==> config.mk <==
export PLATFORM = asap7
export DESIGN_NAME = fetch_queue_flat
export DESIGN_NICKNAME = d
export VERILOG_FILES = /design/src/rtl/fetch_queue_pkg.sv /design/src/rtl/fetch_queue_if.sv /design/src/rtl/fetch_queue_sync_fifo.sv /design/src/rtl/fetch_queue.sv /design/src/flat_wrapper.sv
export SDC_FILE = /design/constraint.sdc
export NUM_CORES = 1
export LEC_CHECK = 0
export BUFFER_PORTS_ARGS = -buffer_cell BUFx2_ASAP7_75t_R
export CAP_MARGIN = 15
export CORE_ASPECT_RATIO = 1.4
export CORE_UTILIZATION = 25
export CORNER = BC
export CTS_CLUSTER_DIAMETER = 15
export DETAILED_ROUTE_END_ITERATION = 8
export GPL_TIMING_DRIVEN = 0
export PLACE_DENSITY_LB_ADDON = 0.15
export REMOVE_ABC_BUFFERS = 1
export SLEW_MARGIN = 20
export SYNTH_ARGS = -nofsm -noshare
export SYNTH_HDL_FRONTEND = slang
export SYNTH_HIERARCHICAL = 1
export SYNTH_MINIMUM_KEEP_SIZE = 0
export SYNTH_SLANG_ARGS = --single-unit
==> constraint.sdc <==
# times in ps, capacitances in fF
create_clock -name clk -period 480 [get_ports clk]
set_clock_uncertainty 5 [all_clocks]
set_input_delay 96 -clock clk [delete_from_list [all_inputs] [get_ports clk]]
set_output_delay 96 -clock clk [all_outputs]
set_load 5 [all_outputs]
==> src/rtl/fetch_queue_pkg.sv <==
// Shared definitions for the instruction prefetch unit: default geometry,
// reset fetch address and the exported fetch-mode encoding.
package fetch_queue_pkg;

   localparam int unsigned DEF_XLEN     = 32'd16;
   localparam int unsigned DEF_DEPTH    = 32'd4;
   localparam int unsigned DEF_INC      = 32'd2;
   localparam logic [15:0] DEF_RESET_PC = 16'h0000;

   typedef enum logic [1:0] {
      RUN   = 2'd0,
      FLUSH = 2'd1,
      HALT  = 2'd2
   } fetch_mode_e;

   // Bits needed to hold a count of 0..n inclusive.
   function automatic int unsigned count_width(input int unsigned n);
      return $clog2(n) + 32'd1;
   endfunction

endpackage

==> src/rtl/fetch_queue_if.sv <==
// Fetch-unit bus bundle: instruction-memory request/response channel plus the
// decode-side valid/ready handshake and execute-side redirect/halt controls.
interface fetch_queue_if #(
   parameter int unsigned XLEN = fetch_queue_pkg::DEF_XLEN
);
   logic                          imem_req;
   logic [XLEN-1:0]               imem_addr;
   logic                          imem_gnt;
   logic                          imem_ack;
   logic [XLEN-1:0]               imem_data;
   logic                          out_valid;
   logic [XLEN-1:0]               out_instr;
   logic [XLEN-1:0]               out_pc;
   logic [XLEN-1:0]               out_pc_inc;
   logic                          out_ready;
   logic                          redirect;
   logic [XLEN-1:0]               redirect_pc;
   logic                          halt;
   fetch_queue_pkg::fetch_mode_e  mode;

   modport master (
      output imem_req, imem_addr, out_valid, out_instr, out_pc, out_pc_inc, mode,
      input  imem_gnt, imem_ack, imem_data, out_ready, redirect, redirect_pc, halt
   );

   modport slave (
      input  imem_req, imem_addr, out_valid, out_instr, out_pc, out_pc_inc, mode,
      output imem_gnt, imem_ack, imem_data, out_ready, redirect, redirect_pc, halt
   );
endinterface

==> src/rtl/fetch_queue_sync_fifo.sv <==
// Single-clock FIFO with push/pop/flush and occupancy count; DEPTH must be a
// power of two. Flush clears pointers synchronously and wins over push/pop.
module sync_fifo
   import fetch_queue_pkg::*;
#(
   parameter int unsigned WIDTH = 32'd8,
   parameter int unsigned DEPTH = 32'd4
) (
   input  logic                     clk,
   input  logic                     rst_n,
   input  logic                     push,
   input  logic                     pop,
   input  logic                     flush,
   input  logic [WIDTH-1:0]         wdata,
   output logic [WIDTH-1:0]         rdata,
   output logic [$clog2(DEPTH):0]   count
);
   localparam int unsigned AW = $clog2(DEPTH);
   localparam int unsigned CW = count_width(DEPTH);

   logic [WIDTH-1:0] mem_r [DEPTH];
   logic [AW-1:0]    wr_ptr_r;
   logic [AW-1:0]    rd_ptr_r;
   logic [CW-1:0]    count_r;
   logic             full_s;
   logic             push_ok_s;
   logic             pop_ok_s;

   assign full_s    = (count_r == CW'(DEPTH));
   assign pop_ok_s  = pop && (count_r != '0);
   assign push_ok_s = push && (!full_s || pop_ok_s);
   assign rdata     = mem_r[rd_ptr_r];
   assign count     = count_r;

   // Pointer and occupancy bookkeeping.
   always_ff @(posedge clk or negedge rst_n) begin
      if (!rst_n) begin
         wr_ptr_r <= '0;
         rd_ptr_r <= '0;
         count_r  <= '0;
      end else if (flush) begin
         wr_ptr_r <= '0;
         rd_ptr_r <= '0;
         count_r  <= '0;
      end else begin
         if (push_ok_s) begin
            wr_ptr_r <= wr_ptr_r + AW'(1'b1);
         end
         if (pop_ok_s) begin
            rd_ptr_r <= rd_ptr_r + AW'(1'b1);
         end
         count_r <= count_r + CW'(push_ok_s) - CW'(pop_ok_s);
      end
   end

   // Storage array; cleared on reset so the head never shows stale X data.
   always_ff @(posedge clk or negedge rst_n) begin
      if (!rst_n) begin
         for (int i = 0; i < int'(DEPTH); i++) begin
            mem_r[i] <= '0;
         end
      end else if (push_ok_s && !flush) begin
         mem_r[wr_ptr_r] <= wdata;
      end
   end

endmodule

==> src/rtl/fetch_queue.sv <==
// Decoupled instruction prefetch: in-order requests to a variable-latency
// memory, DEPTH-entry instruction queue, redirect flush with response discard.
module fetch_queue
   import fetch_queue_pkg::*;
#(
   parameter int unsigned    XLEN     = DEF_XLEN,
   parameter int unsigned    DEPTH    = DEF_DEPTH,
   parameter int unsigned    INC      = DEF_INC,
   parameter logic [XLEN-1:0] RESET_PC = XLEN'(DEF_RESET_PC)
) (
   input  logic          clk,
   input  logic          rst,
   fetch_queue_if.master bus
);
   // Discarded requests keep their shadow slots while new ones are issued,
   // so the PC shadow is twice the queue depth.
   localparam int unsigned SDEPTH = 32'd2 * DEPTH;
   localparam int unsigned CW     = count_width(DEPTH);
   localparam int unsigned SCW    = count_width(SDEPTH);

   logic [XLEN-1:0]   fetch_pc_r;
   logic [XLEN-1:0]   fetch_pc_n;
   logic [CW-1:0]     outstanding_r;
   logic [CW-1:0]     outstanding_n;
   logic [SCW-1:0]    discard_r;
   logic [SCW-1:0]    discard_n;
   fetch_mode_e       mode_r;
   fetch_mode_e       mode_n;

   logic [CW-1:0]     q_count_s;
   logic [2*XLEN-1:0] q_rdata_s;
   logic [SCW-1:0]    sh_count_s;
   logic [XLEN-1:0]   sh_rdata_s;
   logic              q_valid_s;
   logic              credit_ok_s;
   logic              sh_room_s;
   logic              imem_req_s;
   logic              fire_s;
   logic              ack_ok_s;
   logic              enq_s;
   logic              deq_s;

   assign q_valid_s   = (q_count_s != '0);
   assign credit_ok_s = (({1'b0, q_count_s} + {1'b0, outstanding_r}) < (CW+1)'(DEPTH));
   assign sh_room_s   = (sh_count_s < SCW'(SDEPTH));
   assign imem_req_s  = rst && !bus.redirect && !bus.halt && credit_ok_s && sh_room_s;
   assign fire_s      = imem_req_s && bus.imem_gnt;
   // An ack with nothing pending is a protocol error and is dropped here.
   assign ack_ok_s    = bus.imem_ack && ((outstanding_r != '0) || (discard_r != '0));
   assign enq_s       = ack_ok_s && (discard_r == '0) && !bus.redirect;
   assign deq_s       = q_valid_s && bus.out_ready;

   sync_fifo #(
      .WIDTH (2 * XLEN),
      .DEPTH (DEPTH)
   ) u_instr_q (
      .clk   (clk),
      .rst_n (rst),
      .push  (enq_s),
      .pop   (deq_s),
      .flush (bus.redirect),
      .wdata ({bus.imem_data, sh_rdata_s}),
      .rdata (q_rdata_s),
      .count (q_count_s)
   );

   sync_fifo #(
      .WIDTH (XLEN),
      .DEPTH (SDEPTH)
   ) u_pc_shadow (
      .clk   (clk),
      .rst_n (rst),
      .push  (fire_s),
      .pop   (ack_ok_s),
      .flush (1'b0),
      .wdata (fetch_pc_r),
      .rdata (sh_rdata_s),
      .count (sh_count_s)
   );

   // Next fetch PC and in-flight accounting; redirect overrides everything.
   always_comb begin
      fetch_pc_n    = fetch_pc_r;
      outstanding_n = outstanding_r;
      discard_n     = discard_r;
      if (bus.redirect) begin
         fetch_pc_n    = bus.redirect_pc;
         outstanding_n = '0;
         discard_n     = discard_r + SCW'(outstanding_r) - SCW'(ack_ok_s);
      end else begin
         if (fire_s) begin
            fetch_pc_n = fetch_pc_r + XLEN'(INC);
         end else begin
            fetch_pc_n = fetch_pc_r;
         end
         outstanding_n = outstanding_r + CW'(fire_s) - CW'(enq_s);
         if (ack_ok_s && (discard_r != '0)) begin
            discard_n = discard_r - SCW'(1'b1);
         end else begin
            discard_n = discard_r;
         end
      end
   end

   // Debug mode derived from the upcoming state so it lines up with it.
   always_comb begin
      if (bus.halt && (outstanding_n == '0)) begin
         mode_n = HALT;
      end else if (discard_n != '0) begin
         mode_n = FLUSH;
      end else begin
         mode_n = RUN;
      end
   end

   // Fetch engine state registers.
   always_ff @(posedge clk or negedge rst) begin
      if (!rst) begin
         fetch_pc_r    <= RESET_PC;
         outstanding_r <= '0;
         discard_r     <= '0;
         mode_r        <= RUN;
      end else begin
         fetch_pc_r    <= fetch_pc_n;
         outstanding_r <= outstanding_n;
         discard_r     <= discard_n;
         mode_r        <= mode_n;
      end
   end

   assign bus.imem_req   = imem_req_s;
   assign bus.imem_addr  = fetch_pc_r;
   assign bus.out_valid  = q_valid_s;
   assign bus.out_instr  = q_valid_s ? q_rdata_s[2*XLEN-1:XLEN] : '0;
   assign bus.out_pc     = q_valid_s ? q_rdata_s[XLEN-1:0] : '0;
   assign bus.out_pc_inc = q_valid_s ? (q_rdata_s[XLEN-1:0] + XLEN'(INC)) : '0;
   assign bus.mode       = mode_r;

endmodule

==> src/flat_wrapper.sv <==
// flat-port wrapper written by rule: the top's interface ports become plain ports
module fetch_queue_flat import fetch_queue_pkg::*;
#(
   parameter int unsigned    XLEN     = DEF_XLEN,
   parameter int unsigned    DEPTH    = DEF_DEPTH,
   parameter int unsigned    INC      = DEF_INC,
   parameter logic [XLEN-1:0] RESET_PC = XLEN'(DEF_RESET_PC)
)
  (clk, rst, bus_imem_req, bus_imem_addr, bus_out_valid, bus_out_instr, bus_out_pc, bus_out_pc_inc, bus_mode, bus_imem_gnt, bus_imem_ack, bus_imem_data, bus_out_ready, bus_redirect, bus_redirect_pc, bus_halt);
  fetch_queue_if #(.XLEN(XLEN)) bus_i ();
  input  logic clk;
  input  logic rst;
  output wire logic [$bits(bus_i.imem_req)-1:0] bus_imem_req;
  output wire logic [$bits(bus_i.imem_addr)-1:0] bus_imem_addr;
  output wire logic [$bits(bus_i.out_valid)-1:0] bus_out_valid;
  output wire logic [$bits(bus_i.out_instr)-1:0] bus_out_instr;
  output wire logic [$bits(bus_i.out_pc)-1:0] bus_out_pc;
  output wire logic [$bits(bus_i.out_pc_inc)-1:0] bus_out_pc_inc;
  output wire logic [$bits(bus_i.mode)-1:0] bus_mode;
  input wire logic [$bits(bus_i.imem_gnt)-1:0] bus_imem_gnt;
  input wire logic [$bits(bus_i.imem_ack)-1:0] bus_imem_ack;
  input wire logic [$bits(bus_i.imem_data)-1:0] bus_imem_data;
  input wire logic [$bits(bus_i.out_ready)-1:0] bus_out_ready;
  input wire logic [$bits(bus_i.redirect)-1:0] bus_redirect;
  input wire logic [$bits(bus_i.redirect_pc)-1:0] bus_redirect_pc;
  input wire logic [$bits(bus_i.halt)-1:0] bus_halt;
  assign bus_imem_req = bus_i.imem_req;
  assign bus_imem_addr = bus_i.imem_addr;
  assign bus_out_valid = bus_i.out_valid;
  assign bus_out_instr = bus_i.out_instr;
  assign bus_out_pc = bus_i.out_pc;
  assign bus_out_pc_inc = bus_i.out_pc_inc;
  assign bus_mode = bus_i.mode;
  assign bus_i.imem_gnt = bus_imem_gnt;
  assign bus_i.imem_ack = bus_imem_ack;
  assign bus_i.imem_data = bus_imem_data;
  assign bus_i.out_ready = bus_out_ready;
  assign bus_i.redirect = bus_redirect;
  assign bus_i.redirect_pc = bus_redirect_pc;
  assign bus_i.halt = bus_halt;
  fetch_queue #(.XLEN(XLEN), .DEPTH(DEPTH), .INC(INC), .RESET_PC(RESET_PC)) u_core (.clk(clk), .rst(rst), .bus(bus_i));
endmodule
Yosys cells after proc, flatten, opt, wreduce, memory -nomap -nowiden --
Cells that the tools add are included. W data, S select, Z words.
Storage, ports and cells: bits of input ports 39, output and inout bits 68, word-level logic and storage cells 114, register bits after elaboration 298
Cells by class: order comparisons 8, bitwise logic cells 4, reductions and logical operators 35, muxes and demuxes 27, equality and inequality tests 2, add/subtract/negate cells 16
Operators by type and width (count):
- $bwmux W128 | 2
- $mux W16 | 8
- $mux W32 | 3
- $bmux W32 S2 | 1
- $demux W32 S2 | 1
- $bmux W16 S3 | 1
- $demux W16 S3 | 1
- $add A16 B2 Y16 const B | 2
- $logic_and A1 B1 Y1 | 18
- $reduce_bool A4 Y1 | 3
- $mux W2 | 5
- $ge A4 B4 Y1 const B | 2
- $mux W4 | 2
- $not A3 Y4 | 2
- $sub A4 B1 Y4 | 2
- $add A3 B1 Y3 | 2
- $add A3 B1 Y3 const B | 2
- $ge A3 B3 Y1 const B | 2
- $mux W3 | 2
- $not A2 Y3 | 2
- $reduce_bool A2 Y1 | 3
- $reduce_bool A3 Y1 | 2
- $sub A3 B1 Y3 | 2
- $add A2 B1 Y2 const B | 2
- other kinds (15) | 20

Logic depth before layout (Yosys ltp) --
Gate-level depths: netlist (run 1).
depth after elaboration 12, gate-level depth with buffers 13, mapped depth without buffers 12

Cells and area by module --
The synthesis (run 1) kept the hierarchy.
Modules (own cells, without submodules):
- sync_fifo at u_core.u_instr_q | area an instance 105.020 µm², seq. area each 51.176 µm², times used 1, cells an instance 783
- sync_fifo at u_core.u_pc_shadow | area an instance 105.020 µm², seq. area each 52.313 µm², times used 1, cells an instance 737
- fetch_queue | area an instance 32.936 µm², seq. area each 9.477 µm², times used 1, cells an instance 275

Least setup slack after synthesis (run 1) --
OpenSTA, ideal clock, no wires.
path kind reg2out, start point reg u_core.u_instr_q.rd_ptr_r[0], end point out bus_out_pc_inc[15], data required time 379.0 ps, cell stages (with the launch flop) 12, buffers on the path 2, path slack 59.3 ps, arrival 319.7 ps, path through DFFASRHQNx1 -> BUFx2 -> BUFx2 -> OA211x2 -> AO21x1 -> AND5x1 -> AND4x1 -> AND3x1 -> AND3x1 -> AND2x2 -> AND4x1 -> AO21x1
Between the ends: cells in the longest elaborated chain, start to end 6
Ends and longest elaborated chain:
- start: declaration | RTL line fetch_queue_sync_fifo.sv:23 | logic [AW-1:0] rd_ptr_r;
- start signal: assignment | RTL line fetch_queue_sync_fifo.sv:50 | rd_ptr_r <= rd_ptr_r + AW'(1'b1);
- $not A2 Y3 (not written as such) | RTL line fetch_queue_sync_fifo.sv:32 | assign rdata = mem_r[rd_ptr_r];
- $bmux W32 S2 | RTL line fetch_queue_sync_fifo.sv:32
- $mux W32 (not written as such) (2 in series) | RTL line fetch_queue_sync_fifo.sv:32
- net u_core.q_rdata_s[2] | RTL line fetch_queue.sv:31 | logic [2*XLEN-1:0] q_rdata_s;
- $add A16 B2 Y16 | RTL line fetch_queue.sv:136 | assign bus.out_pc_inc = q_valid_s ? (q_rdata_s[XLEN-1:0] + XLEN'(INC)) : '0;
- $mux W16 | RTL line fetch_queue.sv:136
- end: declaration | RTL line flat_wrapper.sv:18 | output wire logic [$bits(bus_i.out_pc_inc)-1:0] bus_out_pc_inc;
The timed path passes the listed nets, and every way through them passes these cells. The select of a mux whose other input is x is not followed.

Worst setup path after layout (run 1) --
start point reg u_core.u_instr_q.rd_ptr_r[0], end point out bus_out_pc_inc[14]
The elaborated chain is that of the path after synthesis.

==> flow_metrics.tcl, run 1 <==
set metrics [dict create \
    grt_pass1_vias 15630 \
    fp.coreArea_um2 965.7 \
    ys_types 45 \
    ys_async_sr_fraction 1.000 \
    die_w_um 28.35 \
    fmax_mhz 2097 \
    routed-via-count 16770 \
    yosysWarningCount 35 \
    grt_max_degree 89 \
    fp.dieH_um 38.89 \
    rsz0062_at_grt "yes" \
    crit_path_max_incr_delay_ps 49 \
    hp-class "in2reg" \
    crit_family "simple AND/OR/NAND/NOR gates" \
    critPathLaunch "u_core/u_instr_q/rd_ptr_r[0]" \
    critPathKind "reg2out" \
    cp_data_required_time_ps 379 \
    nFillCells 4549 \
    synthFlopType "DFFASRHQNx1" \
    grt_pass1_wl_mm 9.178 \
    r2r_slack_ps 29 \
    synthCells 1795 \
    htree_levels 1 \
    max-cap-violations 0 \
    drtIter0Drc 371 \
    gp_congestion 0.5290 \
    wl_m4_um 343 \
    wl_m3_mm 3.251 \
    gr-total-overflow 0 \
    slew_violations 0 \
    place_area_um2 270.3 \
    numClockSinks 298 \
    ys_seq_elements 298 \
    worst_pin_slew_ps 187.3 \
    cp-start-kind "flip-flop" \
    reg2reg_to "u_core/u_pc_shadow/mem_r[43]" \
    cts_tree "done" \
    drt-pass1-iter-count 4 \
    clk_pin_slew_ps 14 \
    postRouteAntennaNets 0 \
    critPathMostFrequentCell "BUFx6f" \
    critPathBufInv 4 \
    drive_gt1_frac 0.2648 \
    finalSetupViolCount 0 \
    crit_path_end "bus_out_pc_inc[14]" \
    fin_crit_sh 0.9936 \
    ios 107 \
    critPathArrivalTime_ps 376 \
    p_per_area_nw_per_um2 8784 \
    cts_made_buffers 18 \
    slowest_stage "DFFASRHQNx1" \
    insertedDiodeCount 0 \
    totalWireLength_mm 6.140 \
    rr_worst_depth 12 \
    insertion_delay_ps 71 \
    final_hold_viol_count 0 \
    avgSynthCellArea_um2 0.1354 \
    finalNetCount 2196 \
    pre_cts_slack_ps -191.8 \
    root_buffer "BUFx8" \
    die_area_um2 1102 \
    rows 136 \
    irDropWorstVdd_mv 3.358 \
    mostFrequentLayoutCells "DFFASRHQNx1 (298), TIEHIx1 (298), AO21x1 (249)" \
    period_needed_ps 476.9 \
    area_growth_pct 16.00 \
    crit_fanout 13 \
    hold_ws_ps 33.25 \
    place_hpwl_mm 3.708 \
    vias_per_cell 6.695 \
    ys_seq_area_frac 0.4649 \
    stdcell_area_um2 281.8 \
    crit_cells 13 \
    wire_per_inst_um 2.451 \
    tns_ps 0 \
    rr_startpoint "u_core/u_instr_q/count[2]" \
    port_buffers 106 \
    initial_utilization 0.2516 \
    route.detailed.drc 0 \
    relSlewSlack 0.4148 \
    clockBufferDepth 3 \
    p_leak_nw 164.1 \
    worstSetupEndpointType "output port" \
    total_power_mw 2.476 \
    fin_ws_ps 3.054 \
    wl_m2_mm 2.448 \
    status "completed" \
    worstPathCellList "BUFx10 > BUFx12f > BUFx6f > NAND2x1 > OA211x2 > AO21x1 > AND4x1 > AND3x4 > AND3x1 > AND2x2 > XOR2x2 > AND2x4 > BUFx6f" \
    syn_area_um2 243.0 \
    cts_hold_repair.buffers 0 \
    grt_usage 0.06565 \
]
-- Yosys cell counts (2+ instances only) --
cell type / instances / share of area
AND2x2: 69 / 0.025
AND3x1: 82 / 0.030
AND4x1: 5 / 0.0021
AND4x2: 3 / 0.0014
AND5x1: 2 / 0.00096
AO21x1: 255 / 0.092
AO21x2: 29 / 0.012
AO32x1: 5 / 0.0024
AOI21x1: 6 / 0.0029
BUFx2: 87 / 0.026
BUFx3: 26 / 0.0094
BUFx4f: 6 / 0.0029
BUFx6f: 5 / 0.0030
DFFASRHQNx1: 298 / 0.46
FAx1: 4 / 0.0034
INVx1: 236 / 0.042
NAND2x1: 119 / 0.043
NOR2x1: 157 / 0.057
NOR2x2: 2 / 0.0012
OA211x2: 85 / 0.041
OA21x2: 106 / 0.045
OAI21x1: 20 / 0.0096
OR2x2: 19 / 0.0068
OR3x1: 100 / 0.036
OR3x2: 2 / 0.00084
OR4x1: 6 / 0.0025
OR5x1: 3 / 0.0014
TIEHIx1: 3 / 0.00054
XNOR2x2: 23 / 0.015
XOR2x2: 17 / 0.011
-- where the power goes --
group	total, mW	internal [mW]	switching (mW)
clock	0.765	0.417	0.348
combinational	0.868	0.451	0.417
sequential	0.843	0.771	0.0717
-- stage by stage --
| step | std cells | utilization |
|---|---|---|
| 6_report | 2505 | 0.2919 |
| 5_1_grt | 2505 | 0.2919 |
| 4_1_cts | 2501 | 0.2910 |
| 3_5_place_dp | 2448 | 0.2799 |
| 3_3_place_gp | 2417 | 0.2731 |
| 2_1_floorplan | 1970 | - |
-- kinds of logic (layout without fill, tap and decap cells) --
family,count (synthesis),in the layout,synth area share
AOI/OAI and AO/OA,512,512,0.2086
adders and majority gates,5,5,0.003900
other,4,303,0.0007201
DFF,298,298,0.4649
buffers and inverters,361,431,0.08407
and+or+nand+nor,575,575,0.2114
xor gates and xnor gates,40,40,0.02640
-- routing by layer --
metal	part of all wire	global-route usage
M2	0.40	0.1519
M3	0.53	0.1467
M4	0.056	0.007677
M5	0.016	0.01011
M6	0	0
M7	0	0
-- worst min path at each step --
stage / to / startpoint / depth (start not counted) / slack (ps)
2_1_floorplan: u_core/u_pc_shadow/mem_r[40] / u_core/u_pc_shadow/mem_r[40] / 2 / 41
3_3_place_gp: u_core/u_instr_q/mem_r[104] / u_core/u_instr_q/mem_r[104] / 2 / 43
3_5_place_dp: u_core/u_pc_shadow/mem_r[40] / u_core/u_pc_shadow/mem_r[40] / 2 / 43
4_1_cts: u_core/bus.imem_addr[9] / bus_redirect_pc[9] / 2 / 26
6_report: u_core/bus.imem_addr[7] / bus_redirect_pc[7] / 2 / 33
5_1_grt: u_core/bus.imem_addr[9] / bus_redirect_pc[9] / 2 / 28
-- state kept, by name, summed over array words and instances, names as in the netlist, 4 cells and up --
name / cells
u_core/bus.imem_addr: 16
u_core/u_pc_shadow/count: 4
u_core/u_pc_shadow/mem_r: 128
u_core/discard_r: 4
u_core/u_instr_q/mem_r: 128
-- area by class of cell --
class	instances	area, um2	share of cell area
well taps	341	9.944	0.03528
flip-flops and latches	298	113.0	0.4008
tie cells	303	13.25	0.04702
multi-input cells	1132	110.1	0.3906
repair buffers	163	17.57	0.06234
clock buffers	29	7.173	0.02545
clock inverters	2	0.4228	0.001500
inverters	237	10.44	0.03704
-- repair_timing --
action	CTS	global route
setup buffers	21	0
gates resized for setup	24	4
setup endpoints to repair	48	24
cloned	1	0
pin swaps	5	2
(Power assumes the default switching activity.)
==> run 2: changes to the inputs <==
--- a/config.mk
+++ b/config.mk
@@ -7,8 +7,10 @@
 export LEC_CHECK = 0
 export BUFFER_PORTS_ARGS = -buffer_cell BUFx2_ASAP7_75t_R
 export CAP_MARGIN = 15
+export CELL_PAD_IN_SITES_DETAIL_PLACEMENT = 2
+export CELL_PAD_IN_SITES_GLOBAL_PLACEMENT = 2
 export CORE_ASPECT_RATIO = 1.4
-export CORE_UTILIZATION = 25
+export CORE_UTILIZATION = 40
 export CORNER = BC
 export CTS_CLUSTER_DIAMETER = 15
 export DETAILED_ROUTE_END_ITERATION = 8
==> flow_metrics.tcl, run 2 (same netlist as run 1, synthesis figures left out) <==
set metrics [dict create \
    status "completed" \
    rsz0062_at_grt "yes" \
    cts_hold_repair.buffers 0 \
    grt_pass1_vias 16980 \
    ios 107 \
    gp_congestion 0.5139 \
    cp_data_required_time_ps 379 \
    root_buffer "BUFx8" \
    place_area_um2 265.7 \
    htree_levels 1 \
    totalWireLength_mm 5.958 \
    pre_cts_slack_ps -159.7 \
    crit_fanout 5 \
    gr-total-overflow 0 \
    fp.coreArea_um2 600.6 \
    grt_pass1_wl_mm 9.223 \
    slowest_stage "DFFASRHQNx1" \
    route.detailed.drc 0 \
    critPathMostFrequentCell "BUFx6f" \
    max-cap-violations 0 \
    slew_violations 0 \
    insertedDiodeCount 0 \
    period_needed_ps 476.7 \
    p_per_area_nw_per_um2 8760 \
    multi_input_area_um2 110.3 \
    final_hold_viol_count 0 \
    finalSetupViolCount 0 \
    p_leak_nw 159.4 \
    die_area_um2 711.4 \
    place_hpwl_mm 3.687 \
    final_cells 2364 \
    cp-start-kind "flip-flop" \
    critPathKind "reg2out" \
    routed-via-count 16860 \
    cts_made_buffers 17 \
    numPlacedInstances 2317 \
    wire_per_inst_um 2.520 \
    area_growth_pct 13.29 \
    clockBufferDepth 3 \
    drive_gt1_frac 0.2633 \
    rows 107 \
    cts_tree "done" \
    postRouteAntennaNets 0 \
    vias_per_cell 7.132 \
    mostFrequentLayoutCells "DFFASRHQNx1 (298), TIEHIx1 (298), AO21x1 (246)" \
    fin_crit_sh 0.9932 \
    nFillCells 3872 \
    finalNetCount 2183 \
    stdcell_area_um2 275.3 \
    fp.dieH_um 31.16 \
    worstPathCellList "BUFx6f > BUFx6f > NAND2x1 > OA211x2 > AO21x2 > AND5x2 > AND4x2 > AND3x4 > AND3x4 > AND2x4 > XOR2x2 > AND2x4 > BUFx6f" \
    total_power_mw 2.411 \
    crit_path_max_incr_delay_ps 50 \
    relSlewSlack 0.3878 \
    numClockSinks 298 \
    drtIter0Drc 375 \
    worst_pin_slew_ps 195.9 \
    fin_ws_ps 3.261 \
    port_buffers 106 \
    hp-class "in2async" \
    drt-pass1-iter-count 4 \
    clk_pin_slew_ps 20 \
    initial_utilization 0.4045 \
    critPathArrivalTime_ps 376 \
    grt_max_degree 93 \
    worstSetupEndpointType "output port" \
    die_w_um 22.83 \
    tns_ps 0 \
    insertion_delay_ps 68 \
    fmax_mhz 2098 \
    grt_usage 0.09980 \
    seq_area_um2 113.0 \
    irDropWorstVdd_mv 4.166 \
]
[run 2: routing by layer]
metal / vias up / wire, um / global-route usage / share of wire
M6: 0 / 0 / 0 / 0
M2: 10020 / 2337 / 0.2201 / 0.39
M1: 6255 / - / - / -
M3: 522 / 3296 / 0.2359 / 0.55
M4: 59 / 255 / 0.01098 / 0.043
M5: 0 / 68 / 0.01119 / 0.011
M7: - / 0 / 0 / 0
[run 2: cell type report]
| type | count | area share |
|---|---|---|
| Sequential cell | 298 | 0.4104 |
| Multi-Input combinational cell | 1132 | 0.4008 |
| Timing Repair Buffer | 150 | 0.05503 |
| Tie cell | 303 | 0.04815 |
| Inverter | 237 | 0.03793 |
| Tap cell | 214 | 0.02267 |
| Clock buffer | 23 | 0.02209 |
| Clock inverter | 6 | 0.002754 |
| Timing Repair inverter | 1 | 0.0002119 |
[run 2: path summary, 6_finish.rpt]
check | start | to | slack [ps] | cells after the start
setup reg to reg | u_core/u_pc_shadow/count[3] | u_core/u_pc_shadow/mem_r[42] | 42 | 10
hold reg to reg | u_core/u_instr_q/mem_r[117] | u_core/u_instr_q/mem_r[117] | 43 | 2
max in group asynchronous | rst | u_core/u_pc_shadow/mem_r[45] | 288 | 3
min in group clk | bus_redirect_pc[8] | u_core/bus.imem_addr[8] | 34 | 2
hold / removal | rst | u_core/u_instr_q/mem_r[120] | 23 | 1
setup / recovery | u_core/u_instr_q/rd_ptr_r[0] | bus_out_pc_inc[14] | 3 | 13
[run 2: what timing repair did]
item,4_1_cts,5_1_grt
resized for setup,31,7
pin swaps,4,4
endpoints found under the setup margin,86,10
hold endpoints to repair,0,0
gates cloned,1,0
setup buffers,15,4
[run 2: critical path: cells and delay by family (launching register included)]
family / cells / cell delay [ps]
xor+xnor: 1 / 24
simple gates: 7 / 145
flops: 1 / 50
buf+inv: 3 / 45
compound gates: 2 / 38
[run 2: power breakdown]
| part | switching (mW) | internal (mW) |
|---|---|---|
| registers | 0.0757 | 0.770 |
| logic | 0.413 | 0.445 |
| clock network | 0.345 | 0.362 |
| total | 0.834 | 1.58 |
[run 2: through the flow]
stage | hold WS, ps | utilization
after CTS | 24.21 | 0.4573
final | 22.89 | 0.4583
after floorplan | 41.44 | -
after global placement | 42.76 | 0.4328
after global routing | 20.46 | 0.4583
after detailed placement | 42.70 | 0.4423
==> run 3: changes to the inputs <==
==> constraint.sdc (replaced) <==
# times in ps, capacitances in fF
create_clock -name clk -period 480 [get_ports clk]
set_clock_uncertainty 5 [all_clocks]
set_input_delay 144 -clock clk [delete_from_list [all_inputs] [get_ports clk]]
set_output_delay 144 -clock clk [all_outputs]
set_load 5 [all_outputs]
==> flow_metrics.tcl, run 3 (same netlist as run 1, synthesis figures left out) <==
set metrics [dict create \
    hold_depth 2 \
    ios 107 \
    route.detailed.drc 0 \
    routed-via-count 17020 \
    seq_area_um2 113.0 \
    port_buffers 106 \
    nFillCells 3871 \
    crit_fanout 5 \
    grt_pass1_vias 17060 \
    fin_ws_ps -44.81 \
    drive_gt1_frac 0.2656 \
    die_area_um2 711.4 \
    cts_tree "done" \
    relSlewSlack 0.3728 \
    clockBufferDepth 3 \
    irDropWorstVdd_mv 4.673 \
    cp-start-kind "flip-flop" \
    drtIter0Drc 407 \
    worstSetupEndpointType "output port" \
    fmax_mhz 1905 \
    rows 107 \
    hp-class "reg2reg" \
    gr-total-overflow 0 \
    totalWireLength_mm 6.095 \
    vias_per_cell 7.189 \
    multi_input_area_um2 110.9 \
    p_per_area_nw_per_um2 8728 \
    mostFrequentLayoutCells "DFFASRHQNx1 (298), TIEHIx1 (298), AO21x1 (245)" \
    finalSetupViolCount 7 \
    insertion_delay_ps 69 \
    cp_data_required_time_ps 331 \
    worst_pin_slew_ps 200.7 \
    wire_per_inst_um 2.574 \
    max-cap-violations 0 \
    fin_util 0.4602 \
    status "complete, but fails checks" \
    initial_utilization 0.4045 \
    hold_ws_ps 43.43 \
    rr_worst_depth 10 \
    root_buffer "BUFx8" \
    grt_usage 0.1021 \
    clk_pin_slew_ps 21 \
    fp.coreArea_um2 600.6 \
    grt_max_degree 93 \
    gp_congestion 0.5139 \
    critPathMostFrequentCell "BUFx6f" \
    htree_levels 1 \
    fp.dieH_um 31.16 \
    numClockSinks 298 \
    fin_crit_sh 1.093 \
    crit_path_max_incr_delay_ps 51 \
    rsz0062_at_grt "yes" \
    tns_ps -193.9 \
    slowest_stage "DFFASRHQNx1" \
    final_hold_viol_count 0 \
    grt_pass1_wl_mm 9.369 \
    drt-pass1-iter-count 4 \
    postRouteAntennaNets 0 \
    area_growth_pct 13.76 \
    insertedDiodeCount 0 \
    worstPathCellList "BUFx6f > BUFx6f > NAND2x1 > OA211x2 > AO21x2 > AND5x2 > AND4x2 > AND3x4 > AND3x4 > AND2x4 > XOR2x2 > AND2x4 > BUFx6f" \
    critPathKind "reg2out" \
    finalNetCount 2187 \
    place_hpwl_mm 3.687 \
    slew_violations 0 \
    violations "setup timing" \
    die_w_um 22.83 \
    period_needed_ps 524.8 \
    critPathArrivalTime_ps 376 \
    p_leak_nw 161.0 \
    cts_made_buffers 17 \
]
## run 3: power by group
part,switching [mW],leakage [nW],internal (mW)
clock,0.345,6.39,0.362
sequential,0.0759,33.8,0.770
combinational,0.415,121,0.445
## run 3: final timing paths
kind	from	to	slack (ps)
max reg2reg	u_core/u_pc_shadow/count[3]	u_core/u_pc_shadow/mem_r[94]	78
min in group asynchronous	rst	u_core/u_instr_q/mem_r[120]	70
min	u_core/u_instr_q/mem_r[117]	u_core/u_instr_q/mem_r[117]	43
max	u_core/u_instr_q/rd_ptr_r[0]	bus_out_pc_inc[14]	-45
max in group asynchronous	rst	u_core/u_pc_shadow/mem_r[45]	242
min reg2reg	u_core/u_instr_q/mem_r[117]	u_core/u_instr_q/mem_r[117]	43
## run 3: worst max-delay path: cells and delay by family, from the launching register on
kind	cells	cell delay (ps)
AO/OA/AOI/OAI	2	38
AND/OR/NAND/NOR	7	144
XOR/XNOR	1	24
buffers and inverters	3	45
flip-flops	1	51
## run 3: layout make-up
cell class	count	share of cell area
Clock inverter	6	0.002743
Tie cell	303	0.04795
Clock buffer	23	0.02200
Tap cell	214	0.02258
Timing Repair inverter	1	0.0002110
Inverter	237	0.03787
Timing Repair Buffer	152	0.05686
Multi-Input combinational cell	1134	0.4011
Sequential cell	298	0.4087
## run 3: routing by layer
metal / GRT usage / wire length [um] / vias up
M1: - / - / 6268
M2: 0.2208 / 2337 / 10130
M3: 0.2422 / 3376 / 568
M4: 0.01168 / 279 / 63
M5: 0.01451 / 101 / 0
M6: 0 / 0 / 0
M7: 0 / 0 / -
## run 3: metrics by stage
stage / instances / worst slack [ps] / power (mW) / cell area, um2
global route: 2368 / -55.36 / 2.489 / 276.4
finish: 2368 / -44.81 / 2.413 / 276.4
global placement: 2290 / -475.9 / 1.725 / 260.0
detailed placement: 2317 / -207.7 / 1.718 / 265.7
floorplan: 1970 / -269.9 / 1.570 / 246.0
CTS: 2363 / -49.12 / 2.421 / 275.5
## run 3: timing repair
item / in CTS / in global routing
hold buffers: 0 / 0
setup buffers: 16 / 5
resized for setup: 52 / 10
pin swaps: 7 / 4
endpoints found under the setup margin: 235 / 11
cloned: 3 / 0
